===== src/rtl/sha3_pkg.sv =====
// Shared SHA-3 types: state array, digest mode encoding, digest length helper.
// Types:     state_t (Keccak state indexed [x][y]), sha3_mode_e (224/256/384/512).
// Constants: MAX_DIGEST_BITS; function digest_bits() maps a mode to its length.
package sha3_pkg;

  typedef logic [0:4][0:4][63:0] state_t;

  typedef enum logic [1:0] {
    SHA3_224 = 2'd0,
    SHA3_256 = 2'd1,
    SHA3_384 = 2'd2,
    SHA3_512 = 2'd3
  } sha3_mode_e;

  localparam int MAX_DIGEST_BITS = 512;

  function automatic int unsigned digest_bits(sha3_mode_e m);
    case (m)
      SHA3_224: return 224;
      SHA3_256: return 256;
      SHA3_384: return 384;
      default:  return 512;
    endcase
  endfunction

endpackage


===== src/rtl/axis_digest_tx.sv =====
// Streams a truncated Keccak digest out as an AXI4-Stream master, beat 0 first.
// Latency: start at edge k -> beat 0 valid in cycle k+1; one beat per cycle while ready.
// Backpressure: M_TREADY low holds every output; start is ignored while busy.
// Ports: ACLK/ARESET (sync, active-high); start/mode/state_in capture a final state;
//        busy/done status; M_TVALID/M_TREADY/M_TDATA/M_TLAST/M_TUSER stream (TUSER = mode).
// Option: define AXIS_DIGEST_TX_BYTESWAP_EN to reverse byte order within each beat.
module axis_digest_tx
  import sha3_pkg::*;
#(
  parameter int DATA_WIDTH = 16
) (
  input  logic                   ACLK,
  input  logic                   ARESET,
  input  logic                   start,
  input  logic [1:0]             mode,
  input  logic [0:4][0:4][63:0]  state_in,
  output logic                   busy,
  output logic                   done,
  output logic                   M_TVALID,
  input  logic                   M_TREADY,
  output logic [DATA_WIDTH-1:0]  M_TDATA,
  output logic                   M_TLAST,
  output logic [1:0]             M_TUSER
);

  // Every legal width divides 224, so each digest length is a whole number of beats.
  if (DATA_WIDTH != 8 && DATA_WIDTH != 16 && DATA_WIDTH != 32) begin : g_bad_width
    $error("axis_digest_tx: DATA_WIDTH must be 8, 16 or 32");
  end

  localparam int BEATS_MAX = MAX_DIGEST_BITS / DATA_WIDTH;
  localparam int CNT_W     = $clog2(BEATS_MAX);
  localparam int NBYTES    = DATA_WIDTH / 8;

  localparam logic ST_IDLE = 1'b0;
  localparam logic ST_SEND = 1'b1;

  logic                       state_q, state_d;
  logic [MAX_DIGEST_BITS-1:0] sreg_q, sreg_d;
  logic [CNT_W-1:0]           cnt_q, cnt_d;
  logic [1:0]                 mode_q, mode_d;
  logic                       done_q, done_d;

  logic [MAX_DIGEST_BITS-1:0] flat;
  logic [CNT_W-1:0]           last_idx;
  logic                       hs;

  // Lane L = x + 5y sits at flat bits [64L+63:64L]; only the first 8 lanes can
  // reach the longest digest.
  for (genvar l = 0; l < MAX_DIGEST_BITS / 64; l++) begin : g_flat
    assign flat[64*l +: 64] = state_in[l % 5][l / 5];
  end

  always_comb begin
    last_idx = CNT_W'(digest_bits(sha3_mode_e'(mode_q)) / DATA_WIDTH - 1);
  end

  assign M_TVALID = (state_q == ST_SEND);
  assign busy     = M_TVALID;
  assign hs       = M_TVALID && M_TREADY;
  assign M_TLAST  = M_TVALID && (cnt_q == last_idx);
  assign M_TUSER  = mode_q;
  assign done     = done_q;

`ifdef AXIS_DIGEST_TX_BYTESWAP_EN
  // Byte 0 of the beat lands at the MSB end; beat order is untouched.
  for (genvar b = 0; b < NBYTES; b++) begin : g_bswap
    assign M_TDATA[8*(NBYTES-1-b) +: 8] = sreg_q[8*b +: 8];
  end
`else
  assign M_TDATA = sreg_q[DATA_WIDTH-1:0];
`endif

  always_comb begin
    state_d = state_q;
    sreg_d  = sreg_q;
    cnt_d   = cnt_q;
    mode_d  = mode_q;
    done_d  = 1'b0;
    case (state_q)
      ST_IDLE: begin
        if (start) begin
          state_d = ST_SEND;
          sreg_d  = flat;
          cnt_d   = '0;
          mode_d  = mode;
        end
      end
      default: begin
        // start is not looked at here, so a pulse during the final handshake is dropped.
        if (hs) begin
          sreg_d = sreg_q >> DATA_WIDTH;
          cnt_d  = cnt_q + CNT_W'(1);
          if (M_TLAST) begin
            state_d = ST_IDLE;
            done_d  = 1'b1;
          end
        end
      end
    endcase
  end

  always_ff @(posedge ACLK) begin
    if (ARESET) begin
      state_q <= ST_IDLE;
      sreg_q  <= '0;
      cnt_q   <= '0;
      mode_q  <= '0;
      done_q  <= 1'b0;
    end else begin
      state_q <= state_d;
      sreg_q  <= sreg_d;
      cnt_q   <= cnt_d;
      mode_q  <= mode_d;
      done_q  <= done_d;
    end
  end

endmodule

===== config.mk =====
export PLATFORM = asap7
export DESIGN_NAME = axis_digest_tx
export DESIGN_NICKNAME = d
export VERILOG_FILES = /design/src/rtl/sha3_pkg.sv /design/src/rtl/axis_digest_tx.sv
export SDC_FILE = /design/constraint.sdc
export NUM_CORES = 1
export LEC_CHECK = 0
export BUFFER_PORTS_ARGS = -buffer_cell BUFx2_ASAP7_75t_R
export CAP_MARGIN = 5
export CORE_AREA = 1.2 1.2 55.1 55.3
export CORNER = WC
export DETAILED_ROUTE_END_ITERATION = 7
export DIE_AREA = 0 0 56.3 56.5
export HOLD_SLACK_MARGIN = 6.0
export PLACE_DENSITY_LB_ADDON = 0.08
export RECOVER_POWER = 100
export REMOVE_ABC_BUFFERS = 1
export SLEW_MARGIN = 0
export SYNTH_ARGS = -nofsm -noshare
export SYNTH_HDL_FRONTEND = slang
export SYNTH_SLANG_ARGS = --single-unit
export TNS_END_PERCENT = 1

===== constraint.sdc =====
# times in ps, capacitances in fF
create_clock -name ACLK -period 430 [get_ports ACLK]
set_input_delay 21.5 -clock ACLK [delete_from_list [all_inputs] [get_ports ACLK]]
set_output_delay 21.5 -clock ACLK [all_outputs]
set_load 0.5 [all_outputs]

==> Word level (Yosys, flattened, before mapping) <==
Cells that the tools add are included.
{ "word_totals": {"regBits": 521, "latch_bits": 0, "ram_bits": 0, "rom_bits": 0, "input_bits": 1606, "output_inout_bits": 22, "wordCells": 32, "mem_count": 0} }
{ "classes": {"n_addsub": 2, "mul": 0, "n_div": 0, "magnitude_cmp": 0, "n_eq_ne": 4, "n_shift": 0, "mux": 12, "bitwise": 2, "reduce_logical": 7} }
{ "ops": {"columns": ["cell", "n"], "rows": [
  ["$mux W512", 3],
  ["$pmux W9 S3", 1],
  ["$mux W5", 3],
  ["$add A5 B1 Y5 const B", 1],
  ["$eq A5 B5 Y1", 1],
  ["$mux W1", 5],
  ["$sub A5 B1 Y5 const B", 1],
  ["$reduce_and A2 Y1", 2],
  ["$reduce_or A3 Y1", 1],
  ["$eq A2 B1 Y1 const B", 1],
  ["$eq A2 B2 Y1 const B", 1],
  ["$logic_and A1 B1 Y1", 2],
  ["$logic_not A2 Y1", 1],
  ["$ne A2 B1 Y1 const B", 1],
  ["$not A1 Y1", 2],
  ["$reduce_bool A2 Y1", 1]
]} }

==> Depth between registers and ports, before layout <==
Gate-level depths: netlist (run 1).
{ "logic_depth": {"ltp_word": 8, "mapped_depth": 8, "mapped_depth_nobuf": 4} }

==> Least setup slack after synthesis (run 1) <==
No wires, ideal clock.
{ "synth_path": {"path_kind": "register to register", "from": "register state_q, in the netlist M_TVALID", "to": "register sreg_q[508]", "setup_ps": 28.1, "arrival_ps": 362.8, "t_required_ps": 401.9, "slack_ps": 39.1, "path_stages_with_launch": 8, "path_buffers": 5, "synth_period_minus_slack_ps": 390.9, "path_cell_list": "DFFHQNx1 > BUFx6f > BUFx3 > BUFx3 > BUFx2 > BUFx2 > AO32x1 > AND2x2"} }
{ "synth_via": {"elab_chain_cells": 3, "word_cells_on_any_way": 5, "classes_between": "eq/ne (1); mux (1); reduce/logical (3)"} }
{ "synth_lines": {"columns": ["item", "line", "text"], "rows": [
  ["start: declaration", "axis_digest_tx.sv:38", "logic state_q, state_d;"],
  ["start signal: assignment", "axis_digest_tx.sv:111", "state_q <= state_d;"],
  ["$logic_and A1 B1 Y1", "axis_digest_tx.sv:60", "assign hs = M_TVALID && M_TREADY;"],
  ["$ne A2 B1 Y1 (no source line)", null, null],
  ["$reduce_and A2 Y1 (no source line)", null, null],
  ["end signal: assignment", "axis_digest_tx.sv:112", "sreg_q <= sreg_d;"],
  ["end: declaration", "axis_digest_tx.sv:39", "logic [MAX_DIGEST_BITS-1:0] sreg_q, sreg_d;"]
]} }
Parallel ways exist; a longest one is shown, timed or not.
A chain may end at the register's enable or synchronous reset.

==> Final worst setup path (run 1) <==
{ "layout_path": {"from": "register mode_q[0], in the netlist M_TUSER[0]", "to": "output M_TLAST"} }
{ "layout_via": {"elab_chain_cells": 5, "word_cells_on_any_way": 7, "classes_between": "add/sub (1); eq/ne (3); mux (1); reduce/logical (2)"} }
{ "layout_lines": {"columns": ["item", "line", "text"], "rows": [
  ["start: declaration", "axis_digest_tx.sv:41", "logic [1:0] mode_q, mode_d;"],
  ["start signal: assignment", "axis_digest_tx.sv:114", "mode_q <= mode_d;"],
  ["$eq A2 B2 Y1, or another cell as far along", "sha3_pkg.sv:18", "case (m)"],
  ["$pmux W9 S3 *", "sha3_pkg.sv:18", null],
  ["$sub A5 B1 Y5 *", "axis_digest_tx.sv:55", "last_idx = CNT_W'(digest_bits(sha3_mode_e'(mode_q)) / DATA_WIDTH - 1);"],
  ["$eq A5 B5 Y1 *", "axis_digest_tx.sv:61", "assign M_TLAST = M_TVALID && (cnt_q == last_idx);"],
  ["$logic_and A1 B1 Y1 *", "axis_digest_tx.sv:61", null],
  ["end: declaration", "axis_digest_tx.sv:22", "output logic M_TLAST,"]
]} }
Mark *: on every way between the ends. The rest lies on a longest branch, timed or not.

==> out/metrics.csv, run 1 <==
stage;metric;value;unit
floorplanning;Initial Util;13.0;%
synth;Yosys reg bits;521;
timing;final setup margin;-13.7;ps
floorplanning;Die Height;56.5;um
detailed_routing;Avg WL per Cell;2.89;um
worst_setup_path;CP Buf/Inv Count;1;
place;# port buffers;539;
synth;asr flop ratio synth;0;%
worst_setup_path;worst-path cell chain;XNOR2x2, AND4x1, OA21x2, AND2x2, BUFx3;
synth;top area cells in the synthesized netlist;DFFHQNx1 40%, AOI211x1 23%, OA211x2 15%, NAND2x1 12%, BUFx2 5.3%;
detailed_routing;WL final;14000;um
final_layout;Layout Area Growth over Synthesis;46.6;%
worst_setup_path;Worst setup EP type;output pin;
worst_setup_path;crit path launch type;register;
synth;top cells by count, synth;521 x DFFHQNx1, 499 x NAND2x1, 499 x OA211x2, 496 x AOI211x1, 271 x BUFx2;
grt;GRT Overall Usage;5.00;%
synth;number of synthesis warnings;1;
status;status;finished with violations;
grt;largest net degree at the start of global routing;59;
power;Power, Total;3.55;mW
timing;Final Hold Vio Count;0;
worst_setup_path;required time worst endpoint;409;ps
final_layout;# diodes;0;
power;LEAKAGE;5870;nW
timing;Worst Tran Pin Value;228;ps
final_layout;Layout fillers;12200;
detailed_routing;antenna viol nets, final;0;
detailed_routing;Iteration-0 DRC Markers;527;
clock_network;Worst-Skew Late Latency;131;ps
min_path;Hold Crit Class;in -> reg;
worst_setup_path;critical path type;reg -> out;
synth;Netlist cell types;25;
power;peak supply drop;5.62;mV
detailed_routing;vias per cell;6.45;
synth;area leader, netlist;DFFHQNx1;
final_layout;nets;5836;
synth;Yosys top cell area share;40.4;%
synth;Seq/Total Area, Yosys;40.4;%
timing;Peak Freq;2250;MHz
place;pre-CTS WS;-30.4;ps
floorplanning;Die Span X;56.3;um
timing;Setup violations, final;106;
worst_setup_path;Worst Path Arrival;422;ps
synth;Syn Inst Count;2424;
clock_network;clk buf depth;3;
clock_network;CTS buffer count;41;
timing;clk_skew;14.6;ps
grt;vias in the first global route;27500;
worst_setup_path;Slowest cell on crit path;DFFHQNx1;
worst_setup_path;CP peak stage delay;93;ps
synth;adder-cell share of the synthesized area;0;%
floorplanning;die area;3180;um^2
clock_network;CTS sink count;521;
clock_network;Reg clk slew, reported paths;22;ps
timing;crit share post-route;103;%
synth;top_reg_cell synth;DFFHQNx1;
synth;post-synthesis simple-gate area fraction;12.4;%
grt;first-pass GRT wire length;19200;um
worst_setup_path;worst-path fanout max;3;
final_layout;share of cells above drive strength 1;62.7;%
synth;xor/xnor cell area share of the yosys netlist;0.128;%
synth;count leader, synth;DFFHQNx1;
place;Final HPWL DP;10000;um
floorplanning;# rows;199;
detailed_routing;First-pass DRT Iterations;4;
timing;relative slew slack;28.9;%
synth;syn_area_per_cell;0.155;um^2
grt;gr ovfl total;0;
timing;RSZ-0062 raised after global routing;true;
floorplanning;io pins;1628;
timing;fin. max-slew vios;0;
floorplanning;Core Box Area;2890;um^2
timing;Tmin final;444;ps
place;GP Congestion;0.523;
clock_network;clk root buf;BUFx16f;
worst_setup_path;CP delay by family, top;flip-flops;
detailed_routing;residual DRC count;0;
job;Max-cap violations;0;
clock_network;TritonCTS clock tree;built;
status;failing checks;negative setup slack;
synth;Compound-Gate Fraction of Synth Area;39.4;%
clock_network;H-Tree Depth;2;
synth;Post-Syn Area;376;um^2
synth;main combinational cell family by area after synthesis;compound AO/OA/AOI/OAI gates;
detailed_routing;via count;31300;
power;Power Density;6440;nW/um^2
area by class of cell:
type | count | area, um^2 | area share (%)
clock buffer | 64 | 22.7 | 4.12
clock inverter | 11 | 1.94 | 0.352
tap | 599 | 17.5 | 3.17
sequential | 521 | 152 | 27.6
timing repair buffer | 2067 | 160 | 29.0
inverter | 41 | 1.82 | 0.331
multi-input combinational | 1558 | 195 | 35.4
placed cells by master (no fill, tap or decap), types with 2 or more instances in the layout:
cell,n
OR3x1,3
AND4x1,4
BUFx10,15
NOR2x1,3
XNOR2x2,3
BUFx8,2
DFFHQNx1,520
BUFx3,34
INVx1,40
AOI211x1,496
BUFx2,1943
BUFx6f,50
BUFx16f,7
INVx3,5
BUFx12f,15
AOI21x1,4
OA211x2,499
BUFx5,10
INVx8,2
BUFx4f,13
AO32x1,17
BUFx24,42
NAND2x1,499
AND2x2,18
OR2x2,3
OA21x2,4
path summary, 6_finish.rpt:
check / startpoint / end / slack (ps) / cells past startpoint
worst min-delay path: ARESET / sreg_q[473] / 4 / 3
worst max register to register: M_TVALID / sreg_q[307] / -14 / 6
worst min register to register: sreg_q[154] / sreg_q[154] / 83 / 1
worst max-delay path: M_TUSER[0] / M_TLAST / -14 / 5
flip-flops by register name, summed over array words and instances, names as in the netlist:
| name | cells |
|---|---|
| sreg_q | 512 |
| done | 1 |
| M_TUSER | 2 |
| cnt_q | 5 |
| M_TVALID | 1 |
cells by family (layout without fill, tap and decap cells):
logic type	count (synthesis)	after routing
buffers and inverters	345	2183
XOR/XNOR	3	3
flip-flops	521	521
AND/OR/NAND/NOR	533	533
AO/OA/AOI/OAI	1022	1022
worst min-delay path: stages:
cell and delay (ps):
BUFx2 20, BUFx8 43, AOI211x1 33
metrics by stage:
step           utilization (%)  hold WS, ps  cells  cell area (um^2)  TNS [ps]
2_1_floorplan                -         12.8   2120               349  -3812870
3_3_place_gp              14.6         83.2   3419               423     -6323
3_5_place_dp              14.6         82.2   3419               423     -5981
4_1_cts                   17.3        -56.9   4198               500     -3826
5_1_grt                   19.0         5.55   4861               551     -7254
6_report                  19.0         4.19   4861               551      -585
report_power, final:
part           internal [mW]  total (mW)  switching (mW)
Sequential              1.28        1.35          0.0685
Combinational          0.405       0.746           0.337
Clock                  0.942        1.46           0.515
Total                   2.62        3.55           0.920
repair_timing:
action	4_1_cts	5_1_grt
gates resized for setup	45	46
setup buffers	3	1
setup endpoints to repair	456	483
pin swaps	2	8
hold buffers	701	659
cloned	0	3
hold endpoints to repair	521	460
routing by layer:
layer,vias up,GRT usage [%],wire [um]
M1,12600,-,-
M2,17400,13.2,7120
M3,1013,8.12,5630
M4,303,2.20,828
M5,2,1.21,467
M6,0,0,0
M7,-,0,0
Note: power is estimated with default switching activity, not from simulation.
==> run 2: changes to the inputs <==
Settings changed: GPL_TIMING_DRIVEN set to 0, PLACE_DENSITY set to 0.31, PLACE_DENSITY_LB_ADDON 0.08 to unset.
==> run 2 against run 1 <==
Compared with the run above: the flow still finishes with violations (negative setup slack); final cell count shrank 4.4%; register-to-register slack lost 130 ps; sequential share of layout area shrank 0.11 points; flip-flop and latch count is the same; design area grew 0.40%; clock power shrank 11%; core utilization grew 0.077 points; sequential power is essentially flat; via count shrank 2.9%; power shrank 3.3%; critical endpoint is now sreg_q[157].
==> out/metrics.csv, run 2 (synthesized netlist as in run 1, its figures left out) <==
stage;metric;value;unit;change
timing;hold slack;6.78;ps;was 4.19 ps
final_layout;most frequent cells in the layout;1,702 x BUFx2, 520 x DFFHQNx1, 499 x OA211x2, 498 x NAND2x1, 496 x AOI211x1;;was 1,943 x BUFx2, 520 x DFFHQNx1, 499 x NAND2x1, 499 x OA211x2, 496 x AOI211x1
worst_setup_path;required time worst endpoint;521;ps;was 409 ps
place;GP Congestion;0.515;;was 0.523
final_layout;sequential standard cell area;152;um^2;unchanged
detailed_routing;via count;30400;;was 31,300
grt;largest net degree at the start of global routing;50;;was 59
floorplanning;io pins;1628;;unchanged
floorplanning;Die Height;56.5;um;unchanged
timing;clk_skew;14.6;ps;about the same
timing;crit share post-route;132;%;was 103%
clock_network;clk root buf;BUFx16f;;unchanged
clock_network;CTS buffer count;39;;was 41
worst_setup_path;Worst setup EP type;register;;was output pin
grt;gr ovfl total;0;;unchanged
job;Max-cap violations;0;;unchanged
place;Post-Place Cells;3375;;was 3,419
grt;vias in the first global route;26900;;was 27,500
floorplanning;# rows;199;;unchanged
worst_setup_path;worst-path fanout max;5;;was 3
detailed_routing;antenna viol nets, final;0;;unchanged
power;switching power;0.898;mW;was 0.920 mW
floorplanning;Core Box Area;2890;um^2;unchanged
final_layout;Layout fillers;12100;;was 12,200
power;Comb pwr share;23.1;%;was 21.0%
final_layout;Largest register FFs;512;;unchanged
worst_setup_path;Slowest cell on crit path;DFFHQNx3;;was DFFHQNx1
status;status;finished with violations;;unchanged
grt;first-pass GRT wire length;18500;um;was 19,200 um
worst_setup_path;RR Startpoint;M_TVALID;;unchanged
floorplanning;die area;3180;um^2;unchanged
clock_network;TritonCTS clock tree;built;;unchanged
power;internal power;2.53;mW;was 2.62 mW
clock_network;Worst-Skew Late Latency;125;ps;was 131 ps
clock_network;clk buf depth;3;;unchanged
detailed_routing;vias per cell;6.55;;was 6.45
status;failing checks;negative setup slack;;unchanged
power;peak supply drop;3.22;mV;was 5.62 mV
power;Power Density;6200;nW/um^2;was 6440 nW/um^2
power;Power, Total;3.43;mW;was 3.55 mW
worst_setup_path;Worst Path Arrival;660;ps;was 422 ps
floorplanning;Initial Util;13.0;%;unchanged
timing;RSZ-0062 raised after global routing;true;;unchanged
worst_setup_path;CP peak stage delay;115;ps;was 93 ps
power;Sw Share;26.2;%;was 25.9%
detailed_routing;Avg WL per Cell;2.85;um;was 2.89 um
worst_setup_path;Worst path most repeated cell;BUFx12f;;
min_path;Hold Crit Class;in -> reg;;unchanged
place;Final HPWL DP;9610;um;was 10,000 um
clock_network;H-Tree Depth;2;;unchanged
timing;Tmin final;569;ps;was 444 ps
timing;Peak Freq;1760;MHz;was 2250 MHz
floorplanning;Die Span X;56.3;um;unchanged
power;Clk pwr share;37.8;%;was 41.1%
final_layout;share of cells above drive strength 1;60.8;%;was 62.7%
final_layout;# diodes;0;;unchanged
detailed_routing;First-pass DRT Iterations;4;;unchanged
detailed_routing;residual DRC count;0;;unchanged
grt;GRT Overall Usage;4.77;%;was 5.00%
final_layout;Post-Layout Cell Count;4645;;was 4,861
final_layout;Reg with most FFs;sreg_q;;unchanged
timing;Worst Tran Pin Value;208;ps;was 228 ps
worst_setup_path;CP delay by family, top;buffers and inverters;;was flip-flops
min_path;hold path start;state_in[587];;was ARESET
detailed_routing;WL final;13200;um;was 14,000 um
place;# port buffers;539;;unchanged
detailed_routing;Iteration-0 DRC Markers;502;;was 527
final_layout;nets;5621;;was 5,836
timing;fin. max-slew vios;0;;unchanged
final_layout;commonest non-fill, non-tap cell in the layout;BUFx2;;unchanged
worst_setup_path;crit path launch type;register;;unchanged
timing;Setup violations, final;513;;was 106
worst_setup_path;CP Buf/Inv Count;9;;was 1
worst_setup_path;crit path from;M_TVALID;;was M_TUSER[0]
clock_network;Reg clk slew, reported paths;20;ps;was 22 ps
timing;Final Hold Vio Count;0;;unchanged
power;Seq pwr share;39.2;%;was 37.9%
worst_setup_path;worst-path cell chain;BUFx6f, BUFx6f, AND2x4, AO21x2, BUFx12f, BUFx12f, BUFx12f, BUFx12f, BUFx12f, BUFx12f, BUFx6f, OA211x2, AOI211x1;;was XNOR2x2, AND4x1, OA21x2, AND2x2, BUFx3
power;LEAKAGE;6080;nW;was 5870 nW
clock_network;CTS sink count;521;;unchanged
final_layout;area occupied by multi-input gates;195;um^2;about the same
worst_setup_path;critical path type;reg -> reg;;was reg -> out
timing;final setup margin;-139;ps;was -13.7 ps
timing;relative slew slack;35.1;%;was 28.9%
final_layout;Layout Area Growth over Synthesis;47.2;%;was 46.6%
-- run 2: final timing paths --
check	end	slack [ps]	cells past startpoint
setup / recovery	sreg_q[157]	-139	13
setup reg to reg	sreg_q[157]	-139	13
hold / removal	sreg_q[203]	7	5
hold reg to reg	sreg_q[453]	83	1
-- run 2: metrics by stage --
step | setup TNS (ps) | util, % | area, um^2 | setup WS, ps
finish | -45563 | 19.1 | 553 | -139
detailed placement | -101518 | 15.2 | 438 | -308
global route | -53705 | 19.1 | 553 | -158
CTS | -44865 | 18.0 | 520 | -141
floorplan | -3812870 | - | 349 | -7325
global placement | -5078150 | 14.0 | 406 | -9822
-- run 2: routing by layer --
| layer | share of wire [%] | track usage [%] | wire length [um] |
|---|---|---|---|
| M4 | 8.8 | 2.92 | 1160 |
| M2 | 48 | 12.0 | 6370 |
| M7 | 0 | 0 | 0 |
| M3 | 39 | 7.36 | 5140 |
| M5 | 4.1 | 1.53 | 543 |
| M6 | 0.053 | 0 | 7 |
-- run 2: area by class of cell --
type	count	area share, %
multi-input cells	1558	35.3
repair buffers	1854	29.8
flip-flops and latches	521	27.5
clock buffers	56	3.48
well taps	599	3.16
clock inverters	16	0.485
inverters	41	0.332
-- run 2: worst min-delay path, delay by kind of cell --
| kind | cells | cell delay (ps) |
|---|---|---|
| buffers and inverters | 2 | 54 |
| AO/OA/AOI/OAI | 2 | 56 |
| AND/OR/NAND/NOR | 1 | 12 |
-- run 2: power by group through the flow --
stage	Sequential (mW)	Clock (mW)	Combinational, mW
3_3_place_gp	1.34	0	0.781
3_5_place_dp	1.38	0	0.620
6_report	1.34	1.30	0.791
2_1_floorplan	1.35	0	0.493
5_1_grt	1.35	1.37	0.844
4_1_cts	1.35	1.33	0.744
-- run 2: what timing repair did --
item | CTS | global route
endpoints found under the hold margin | 521 | 289
pin swaps | 33 | 21
setup buffers | 41 | 9
cloned | 10 | 3
hold buffers | 702 | 434
endpoints found under the setup margin | 520 | 515
resized for setup | 70 | 17
==> run 3: changes to the inputs <==
Settings changed: CELL_PAD_IN_SITES_DETAIL_PLACEMENT set to 2, CELL_PAD_IN_SITES_GLOBAL_PLACEMENT set to 2, CORE_AREA 1.2 1.2 55.1 55.3 to 1.2 1.2 55.2 55.4, DIE_AREA 0 0 56.3 56.5 to 0 0 56.4 56.6, GPL_TIMING_DRIVEN 0 to unset, PLACE_DENSITY 0.31 to 0.43, SLEW_MARGIN 0 to unset.
==> run 3 against run 2 <==
Compared with the run above: wire length up 4.9%; non-clock buffer count fell by 87; largest cell class unchanged; core utilization shrank 1.1 points; worst hold slack got worse by 3.8 ps; highest routed layer is now M5; final cell count down 1.9%; power down 4.3%; the flow still finishes with violations (negative setup slack); clock power decreased by 6%.
==> out/metrics.csv, run 3 (synthesized netlist as in run 1, its figures left out) <==
stage;metric;value;unit;change
clock_network;H-Tree Depth;2;;unchanged
grt;M2 Resource Use GR;12.8;%;was 12.0%
final_layout;Post-Layout Cell Count;4557;;was 4,645
final_layout;Largest register FFs;512;;unchanged
final_layout;cell area after layout;526;um^2;was 553 um^2
floorplanning;Core Box Area;2910;um^2;was 2890 um^2
clock_network;Reg clk slew, reported paths;21;ps;was 20 ps
worst_setup_path;worst reg-to-reg setup slack;-23;ps;was -139 ps
timing;relative slew slack;37.7;%;was 35.1%
detailed_routing;antenna viol nets, final;0;;unchanged
timing;fin. max-slew vios;0;;unchanged
detailed_routing;via count;30500;;was 30,400
worst_setup_path;CP endpoint;sreg_q[47];;was sreg_q[157]
grt;largest net degree at the start of global routing;94;;was 50
timing;Worst Tran Pin Value;199;ps;was 208 ps
detailed_routing;Iteration-0 DRC Markers;460;;was 502
worst_setup_path;r2r endpoint;sreg_q[47];;was sreg_q[157]
detailed_routing;vias per cell;6.68;;was 6.55
detailed_routing;residual DRC count;0;;unchanged
clock_network;TritonCTS clock tree;built;;unchanged
worst_setup_path;CP peak stage delay;116;ps;was 115 ps
worst_setup_path;Slowest cell on crit path;DFFHQNx3;;unchanged
final_layout;Reg with most FFs;sreg_q;;unchanged
final_layout;sequential standard cell area;152;um^2;unchanged
timing;Final Hold Vio Count;0;;unchanged
timing;Setup violations, final;141;;was 513
detailed_routing;WL final;13900;um;was 13,200 um
worst_setup_path;worst-path fanout max;46;;was 5
final_layout;nets;5533;;was 5,621
final_layout;most frequent cells in the layout;1,644 x BUFx2, 520 x DFFHQNx1, 499 x NAND2x1, 499 x OA211x2, 496 x AOI211x1;;was 1,702 x BUFx2, 520 x DFFHQNx1, 499 x OA211x2, 498 x NAND2x1, 496 x AOI211x1
timing;clk_skew;13.1;ps;was 14.6 ps
clock_network;CTS sink count;521;;unchanged
status;status;finished with violations;;unchanged
worst_setup_path;Worst Path Arrival;545;ps;was 660 ps
detailed_routing;First-pass DRT Iterations;4;;unchanged
final_layout;area occupied by multi-input gates;195;um^2;about the same
worst_setup_path;required time worst endpoint;521;ps;about the same
worst_setup_path;crit path from;M_TVALID;;unchanged
final_layout;share of cells above drive strength 1;59.8;%;was 60.8%
timing;Tmin final;453;ps;was 569 ps
timing;crit share post-route;105;%;was 132%
worst_setup_path;R2R depth;6;;was 13
min_path;Hold Crit Class;in -> reg;;unchanged
place;# port buffers;539;;unchanged
clock_network;Worst-Skew Late Latency;126;ps;was 125 ps
power;Power Density;6240;nW/um^2;was 6200 nW/um^2
timing;hold slack;2.97;ps;was 6.78 ps
power;LEAKAGE;5520;nW;was 6080 nW
final_layout;final core occ;18.1;%;was 19.1%
floorplanning;die area;3190;um^2;was 3180 um^2
worst_setup_path;RR Startpoint;M_TVALID;;unchanged
clock_network;clk buf depth;3;;unchanged
final_layout;Layout fillers;13200;;was 12,100
floorplanning;Initial Util;12.9;%;was 13.0%
status;failing checks;negative setup slack;;unchanged
timing;final setup margin;-23.4;ps;was -139 ps
timing;RSZ-0062 raised after global routing;true;;unchanged
clock_network;clk root buf;BUFx16f;;unchanged
floorplanning;# rows;200;;was 199
floorplanning;Die Height;56.6;um;was 56.5 um
power;Power, Total;3.28;mW;was 3.43 mW
place;GP Congestion;0.524;;was 0.515
grt;M3 usage in global routing;8.23;%;was 7.36%
clock_network;CTS buffer count;38;;was 39
detailed_routing;Avg WL per Cell;3.04;um;was 2.85 um
worst_setup_path;Worst setup EP type;register;;unchanged
worst_setup_path;worst-path cell chain;AND2x4, AO21x2, BUFx6f, BUFx12f, OA211x2, AOI211x1;;was BUFx6f, BUFx6f, AND2x4, AO21x2, BUFx12f, BUFx12f, BUFx12f, BUFx12f, BUFx12f, BUFx12f, BUFx6f, OA211x2, AOI211x1
grt;vias in the first global route;28300;;was 26,900
final_layout;# diodes;0;;unchanged
floorplanning;Die Span X;56.4;um;was 56.3 um
worst_setup_path;crit path launch type;register;;unchanged
power;peak supply drop;3.02;mV;was 3.22 mV
place;Post-Place Cells;3405;;was 3,375
grt;GRT Overall Usage;4.91;%;was 4.77%
final_layout;commonest non-fill, non-tap cell in the layout;BUFx2;;unchanged
place;placement-stage cell area;422;um^2;was 438 um^2
worst_setup_path;critical path type;reg -> reg;;unchanged
grt;M4 Usage GRT;2.14;%;was 2.92%
floorplanning;io pins;1628;;unchanged
place;Final HPWL DP;9840;um;was 9610 um
grt;gr ovfl total;0;;unchanged
timing;Peak Freq;2210;MHz;was 1760 MHz
grt;global routing's busiest layer;M2;;unchanged
grt;first-pass GRT wire length;19100;um;was 18,500 um
job;Max-cap violations;0;;unchanged
final_layout;Layout Area Growth over Synthesis;40.0;%;was 47.2%
-- run 3: changes by cell type in the layout (fill, tap and decap cells not counted), moves of 3 or more --
| cell | change |
|---|---|
| BUFx16f | -48 |
| BUFx12 | -3 |
| BUFx24 | -14 |
| BUFx5 | +9 |
| BUFx2 | -58 |
| BUFx12f | -27 |
| BUFx4f | +9 |
| BUFx3 | +25 |
| BUFx4 | -3 |
| BUFx6f | +24 |
-- run 3: repair_timing --
item                                    CTS  global route
pin swaps                                 4            16
resized for setup                        90            47
endpoints found under the hold margin   521           220
endpoints found under the setup margin  468           505
hold buffers                            696           377
setup buffers                             4             4
gates cloned                              1             2
-- run 3: worst max-delay path, delay by kind of cell, from the launching register on --
kind	cells	cell delay [ps]
compound gates	3	155
buf+inv	2	79
flops	1	116
simple gates	1	43
-- run 3: worst min-delay path by stage --
stage | start | end | slack, ps | cells past startpoint
global route | state_in[1173] | sreg_q[405] | 5 | 6
CTS | state_in[1160] | sreg_q[392] | -47 | 4
finish | state_in[635] | sreg_q[251] | 3 | 5
detailed placement | M_TREADY | done | 81 | 2
floorplan | ARESET | cnt_q[4] | 13 | 1
global placement | M_TREADY | done | 81 | 2
-- run 3: layer usage --
metal | part of all wire [%] | routed length [um]
M2 | 49 | 6750
M3 | 41 | 5690
M4 | 7.1 | 978
M5 | 3.2 | 441
M6 | 0 | 0
M7 | 0 | 0
-- run 3: power by group --
| part | total, mW | switching [mW] | leakage (nW) | internal [mW] |
|---|---|---|---|---|
| Combinational | 0.716 | 0.329 | 3640 | 0.383 |
| Sequential | 1.35 | 0.0691 | 1470 | 1.28 |
| Clock | 1.22 | 0.474 | 420 | 0.746 |
| Total | 3.28 | 0.873 | 5520 | 2.40 |
-- run 3: through the flow --
step	setup WS (ps)	TNS, ps
6_report	-23.4	-1184
5_1_grt	-51.0	-8040
4_1_cts	-52.0	-1383
3_5_place_dp	-34.6	-5923
3_3_place_gp	-34.1	-5473
2_1_floorplan	-7325	-3812870
-- run 3: layout make-up --
class | count | area share [%]
sequential | 521 | 28.9
multi-input combinational | 1558 | 37.1
inverter | 41 | 0.346
timing repair buffer | 1767 | 26.6
tap | 602 | 3.34
clock buffer | 57 | 3.45
clock inverter | 11 | 0.296
